--- src/rtl/operand_issue.sv ---
// rtl/operand_issue.sv - register-file read with writeback bypass and a one-entry ALU issue register
module operand_issue (
  input  logic        clk,
  input  logic        rst,
  input  logic        in_valid,
  output logic        in_ready,
  input  logic [4:0]  rs1_addr,
  input  logic [4:0]  rs2_addr,
  input  logic [4:0]  rd_addr,
  input  logic [63:0] imm,
  input  logic        use_imm,
  input  logic [1:0]  op_in,
  input  logic        wb_en,
  input  logic [4:0]  wb_addr,
  input  logic [63:0] wb_data,
  output logic [63:0] ALU_Input1,
  output logic [63:0] ALU_Input2,
  output logic [1:0]  Signal,
  output logic [4:0]  out_rd,
  output logic        out_valid,
  input  logic        out_ready,
  output logic [15:0] issue_count
);

  logic [63:0] rf_q [32];

  logic [63:0] alu1_q, alu1_d;
  logic [63:0] alu2_q, alu2_d;
  logic [1:0]  sig_q, sig_d;
  logic [4:0]  rd_q, rd_d;
  logic        valid_q, valid_d;
  logic [15:0] count_q, count_d;

  logic        wb_live;
  logic        accept;
  logic [63:0] opnd1, opnd2;

  assign wb_live = wb_en && (wb_addr != 5'd0);

  always_ff @(posedge clk or posedge rst) begin
    if (rst) begin
      for (int i = 0; i < 32; i++) rf_q[i] <= '0;
    end else if (wb_live) begin
      rf_q[wb_addr] <= wb_data;
    end
  end

  // x0 is hard-wired to zero; a same-cycle writeback wins over the stored value.
  always_comb begin
    opnd1 = '0;
    opnd2 = '0;
    if (rs1_addr != 5'd0) opnd1 = (wb_live && wb_addr == rs1_addr) ? wb_data : rf_q[rs1_addr];
    if (rs2_addr != 5'd0) opnd2 = (wb_live && wb_addr == rs2_addr) ? wb_data : rf_q[rs2_addr];
  end

  assign in_ready = !valid_q || out_ready;
  assign accept   = in_valid && in_ready;

  always_comb begin
    alu1_d  = alu1_q;
    alu2_d  = alu2_q;
    sig_d   = sig_q;
    rd_d    = rd_q;
    valid_d = valid_q;
    count_d = count_q;
    if (accept) begin
      alu1_d  = opnd1;
      alu2_d  = use_imm ? imm : opnd2;
      sig_d   = op_in;
      rd_d    = rd_addr;
      valid_d = 1'b1;
      count_d = count_q + 16'd1;
    end else if (out_ready) begin
      valid_d = 1'b0;
    end
  end

  always_ff @(posedge clk or posedge rst) begin
    if (rst) begin
      alu1_q  <= '0;
      alu2_q  <= '0;
      sig_q   <= '0;
      rd_q    <= '0;
      valid_q <= 1'b0;
      count_q <= '0;
    end else begin
      alu1_q  <= alu1_d;
      alu2_q  <= alu2_d;
      sig_q   <= sig_d;
      rd_q    <= rd_d;
      valid_q <= valid_d;
      count_q <= count_d;
    end
  end

  assign ALU_Input1  = alu1_q;
  assign ALU_Input2  = alu2_q;
  assign Signal      = sig_q;
  assign out_rd      = rd_q;
  assign out_valid   = valid_q;
  assign issue_count = count_q;

endmodule

--- config.mk ---
export PLATFORM = ihp-sg13g2
export DESIGN_NAME = operand_issue
export DESIGN_NICKNAME = d
export VERILOG_FILES = /design/src/rtl/operand_issue.sv
export SDC_FILE = /design/constraint.sdc
export NUM_CORES = 2
export LEC_CHECK = 0
export BUFFER_PORTS_ARGS = -buffer_cell sg13g2_buf_4
export CAP_MARGIN = 20
export CORE_MARGIN = 22
export CORE_UTILIZATION = 30
export CTS_CLUSTER_DIAMETER = 80
export DETAILED_ROUTE_END_ITERATION = 10
export GPL_ROUTABILITY_DRIVEN = 0
export PLACE_DENSITY_LB_ADDON = 0.08
export SYNTH_ARGS = -nofsm -noshare
export SYNTH_HDL_FRONTEND = slang
export SYNTH_SLANG_ARGS = --single-unit
export TNS_END_PERCENT = 30
--- constraint.sdc ---
create_clock -name clk -period 41.4 [get_ports clk]
set_clock_uncertainty 0.2 [all_clocks]
set_input_delay 2.07 -clock clk [delete_from_list [all_inputs] [get_ports clk]]
set_output_delay 2.07 -clock clk [all_outputs]
set_load 0.01 [all_outputs]
**After elaboration in Yosys (flattened, before gate mapping)**

Index checks and enable logic that the tools add are counted.
W data, S select, Z words.

- Add/subtract/negate cells: 1
- Reductions and logical operators: 11
- Eq/ne operators: 2
- $lt $le $gt $ge: 4
- Bitwise operators: 3
- Mux-type cells: 16

Operator list:

| kind | count |
|---|---|
| $bwmux W2048 | 1 |
| $bmux W64 S5 | 2 |
| $mux W64 | 10 |
| $demux W64 S5 | 1 |
| $ge A6 B6 Y1 const B | 3 |
| $not A5 Y6 | 3 |
| $add A16 B1 Y16 const B | 1 |
| $reduce_bool A5 Y1 | 3 |
| $eq A5 B5 Y1 | 2 |
| $lt A6 B1 Y1 const B | 1 |
| $logic_and A1 B1 Y1 | 5 |
| $mux W1 | 2 |
| $reduce_bool A2 Y1 | 1 |
| $logic_not A1 Y1 | 1 |
| $logic_or A1 B1 Y1 | 1 |

- Output and inout port bits: 153
- Input bits: 156
- Bits in registers: 2200

**Depth between registers and ports, before layout**

- Depth in word-level cells: 7
- Gate-level depth with buffers: 12
- Mapped depth without buffers: 6

**Least setup slack after synthesis**

No wires, ideal clock.

- Path type: input -> output
- Start point: in out_ready
- End point: out in_ready
- Setup slack: 36.907 ns
- Data arrival time: 2.223 ns
- Stages: 2
- Path buffers: 1
- Cells stage by stage: nand2b_1 buf_4

- Cells in the longest elaborated chain, start to end: 1

Ends and longest elaborated chain:

| what | line | RTL |
|---|---|---|
| from (decl) | 21 | `input logic out_ready,` |
| $logic_or A1 B1 Y1 | 56 | `assign in_ready = !valid_q \|\| out_ready;` |
| to (decl) | 6 | `output logic in_ready,` |

Every way passes these cells.

**Final worst setup path**

- Start point: in rs2_addr[2]
- End point: reg alu2_q[38], in the netlist ALU_Input2[38]

- Cells in the longest elaborated chain, start to end: 7
- Elaborated cells between the ends (all ways): 10
- Classes of those cells: 1 x eq/ne; 6 x mux; 1 x bitwise; 2 x reduce/logical

Ends and longest elaborated chain:

| what | line | RTL |
|---|---|---|
| from (decl) | 8 | `input logic [4:0] rs2_addr,` |
| $not A5 Y6 (not written as such) | 53 | `if (rs2_addr != 5'd0) opnd2 = (wb_live && wb_addr == rs2_addr) ? wb_data : rf_q[rs2_addr];` |
| $bmux W64 S5 | 53 |  |
| $mux W64 (not written as such) (2 in a row) | 53 |  |
| $mux W64 | 53 |  |
| $mux W64 * | 53 |  |
| $mux W64 * | 68 | `alu2_d = use_imm ? imm : opnd2;` |
| to (signal assigned) | 88 | `alu2_q <= alu2_d;` |
| to (decl) | 28 | `logic [63:0] alu2_q, alu2_d;` |

Mark *: on every way between the ends. The rest lies on a longest branch, timed or not. The select of a mux whose other input is x is not followed.
A chain may end at the register's enable or synchronous reset.

==> out/results.ini <==
[outcome]
outcome = complete, but fails checks
violations = fanout limit

[die]
ios = 309
taps = 0
start_util_pct = 30.1
core_um2 = 693000
dieArea_um2 = 771000
row_count = 220
dieWidth_um = 878
die_h_um = 878

[setup_path]
slowest_delay_ps = 400
cp_cell_sequence = buf_4, buf_1, buf_1, buf_1, buf_1, buf_1, buf_1, buf_1, buf_1, buf_1, buf_1, buf_1, mux4_1, mux2_1, nand2_1, o21ai_1, a221oi_1, a221oi_1
r2r.worst_path.cells = 11
r2r_end = ALU_Input1[21]
start_kind = primary input
cp_max_fo = 8
slowest_stage = buf_1
cp-end-kind = flip-flop
r2r_setup_slack_ps = 37060
r2r-start = out_valid
worstPathArrival_ps = 6650
crit_type = primary input to flip-flop
crit_required_ps = 41570
crit_top_cell = buf_1

[power]
p_total_mw = 6.54
ir_worst_vdd_uv = 548
cellLeakagePower_nw = 30500
pwr_density_cell_nw_per_um2 = 28.1

[clock_network]
cts_buffer_depth = 4
clock_sinks = 2136
htreeDepth = 6
clock_latency_ps = 510
cts_tree = done
cts-root-buf = buf_16
cts_setup_buffers = 0
cts-hold-fix-buffers = 0
clk_pin_slew_ps = 30
cts_made_buffers = 366
post_cts_resized = 0

[detailed_routing]
routed_via_density = 7.99
drt_wl_total_mm = 655
detail-route-antenna-nets = 0
drcViolationCount = 0
first_pass_iters = 5
wl_per_cell_um = 69.4
initialDrtViolationCount = 4166
vias = 75437

[timing]
maxSlewHeadroom_pct = 28.2
fin_tns_setup_ps = 0
drv_slew = 0
fmaxAchievable_mhz = 154
rsz0062_at_grt = false
finalCritPeriodShare_pct = 15.6
setup_viol = 0
min_period_ps = 6480
drv_fanout = 4
timing.final.ws_setup_ps = 34920
tightest_slew_ps = 1800
holdWs_ps = 83.4
hold_viol_final = 0

[synth]
synth.most_common_cell = mux2_1
synth.distinct_cells = 37
synth_warnings = 1
synth_top_area_share_pct = 50.1
avgSynthCellArea_um2 = 26.0
yosys-top-cells-count = 2,215 x mux2_1, 2,136 x dfrbpq_1, 920 x mux4_1, 352 x buf_1, 344 x o21ai_1
yosysSeqAreaShare_pct = 50.1
ys_seq_elements = 2136
syn-num-nets = 8198
synth.area.top_cells = dfrbpq_1 50%, mux2_1 19%, mux4_1 17%, buf_4 2.2%, a221oi_1 1.5%
synth_ff_type = dfrbpq_1
syn_area_um2 = 209000
yosysTopAreaCell = dfrbpq_1
synth_cells = 8042

[global_route]
grt_usage_pct = 10.6
grt_overflow = 0
antenna_found_initial = 20
grt_first_pass_wirelength_mm = 875
grt_pass1_vias = 82183
grt_max_degree = 17

[final_layout]
syn_to_final_growth_pct = 11.4
fin_area_um2 = 232000
drive_gt1_share_pct = 8.16
fin_cells = 9438
fin_util_pct = 33.5
layout.nets = 9475

[placed_design]
io_buffers = 308
dp_cells = 8951
hpwl_mm = 488
dpl-instance-area_um2 = 213000
dp_slack_ps = 34310

[hold_path]
min_path_cells = 1
min-delay-start = issue_count[15]
hold_path_class = flip-flop to flip-flop
holdPathEnd = issue_count[15]

[job]
maxCapViolations = 0

==> layer usage <==
metal	share of wire, %	global-route usage, %	wire [um]
Metal2	50	24.2	330000
Metal3	48	18.3	313000
Metal4	1.7	0.186	11100
Metal5	0.018	0	117
==> worst max-delay path, delay by kind of cell <==
family,cells,cell delay (ps)
compound gates,3,340
buf+inv,12,3710
mux,2,450
simple gates,1,60
==> area by class of cell <==
cell class                 instances  area, um^2
inverter                         110         599
timing repair buffer            1893       16000
clock buffer                     425       18800
clock inverter                    61         406
multi-input combinational       4812       92000
fill                           42435      461000
sequential                      2136      105000
antenna                            1        5.44
==> flip-flops by register name, indices dropped and copies added (netlist names) <==
signal and count:
ALU_Input1 64, ALU_Input2 64, Signal 2, issue_count 16
out_rd 5, out_valid 1, rf_q 1984
==> power breakdown <==
part           switching, mW  internal, mW
Combinational          0.317         0.481
Clock                  0.739          1.46
Sequential             0.209          3.31
==> kinds of logic (layout without fill, tap and decap cells) <==
family / Yosys count / after routing / synth area share, %
other cells: 0 / 1 / 0
simple gates: 742 / 742 / 3.10
compound gates: 909 / 909 / 4.75
mux: 3135 / 3135 / 36.1
flops: 2136 / 2136 / 50.1
buf+inv: 1094 / 2489 / 5.78
xor+xnor: 26 / 26 / 0.181
==> worst max-delay path by stage <==
stage,start,slack [ps],endpoint,cells after the start
after global placement,rs2_addr[2],34410,ALU_Input2[38],18
after global routing,rs2_addr[2],34810,ALU_Input2[38],18
after detailed placement,rs2_addr[2],34310,ALU_Input2[38],18
after CTS,rs2_addr[2],35040,ALU_Input2[38],18
final,rs2_addr[2],34920,ALU_Input2[38],18
after floorplan,rst,3220,ALU_Input1[0],1
==> placed cells by master, fill, tap and decap left out, types with 23 or more instances in the layout <==
cell type and n:
dfrbpq_1 2136, nand3_1 97, xnor2_1 23, mux4_1 920, inv_1 146, a221oi_1 217, mux2_1 2215, nor2_1 100
buf_4 309, nand2_1 159, buf_1 1583, a22oi_1 229, buf_8 24, nand2b_1 256, o21ai_1 344, a21oi_1 98
buf_16 402, nor2b_1 33
Power figures use the tool's default switching activity.
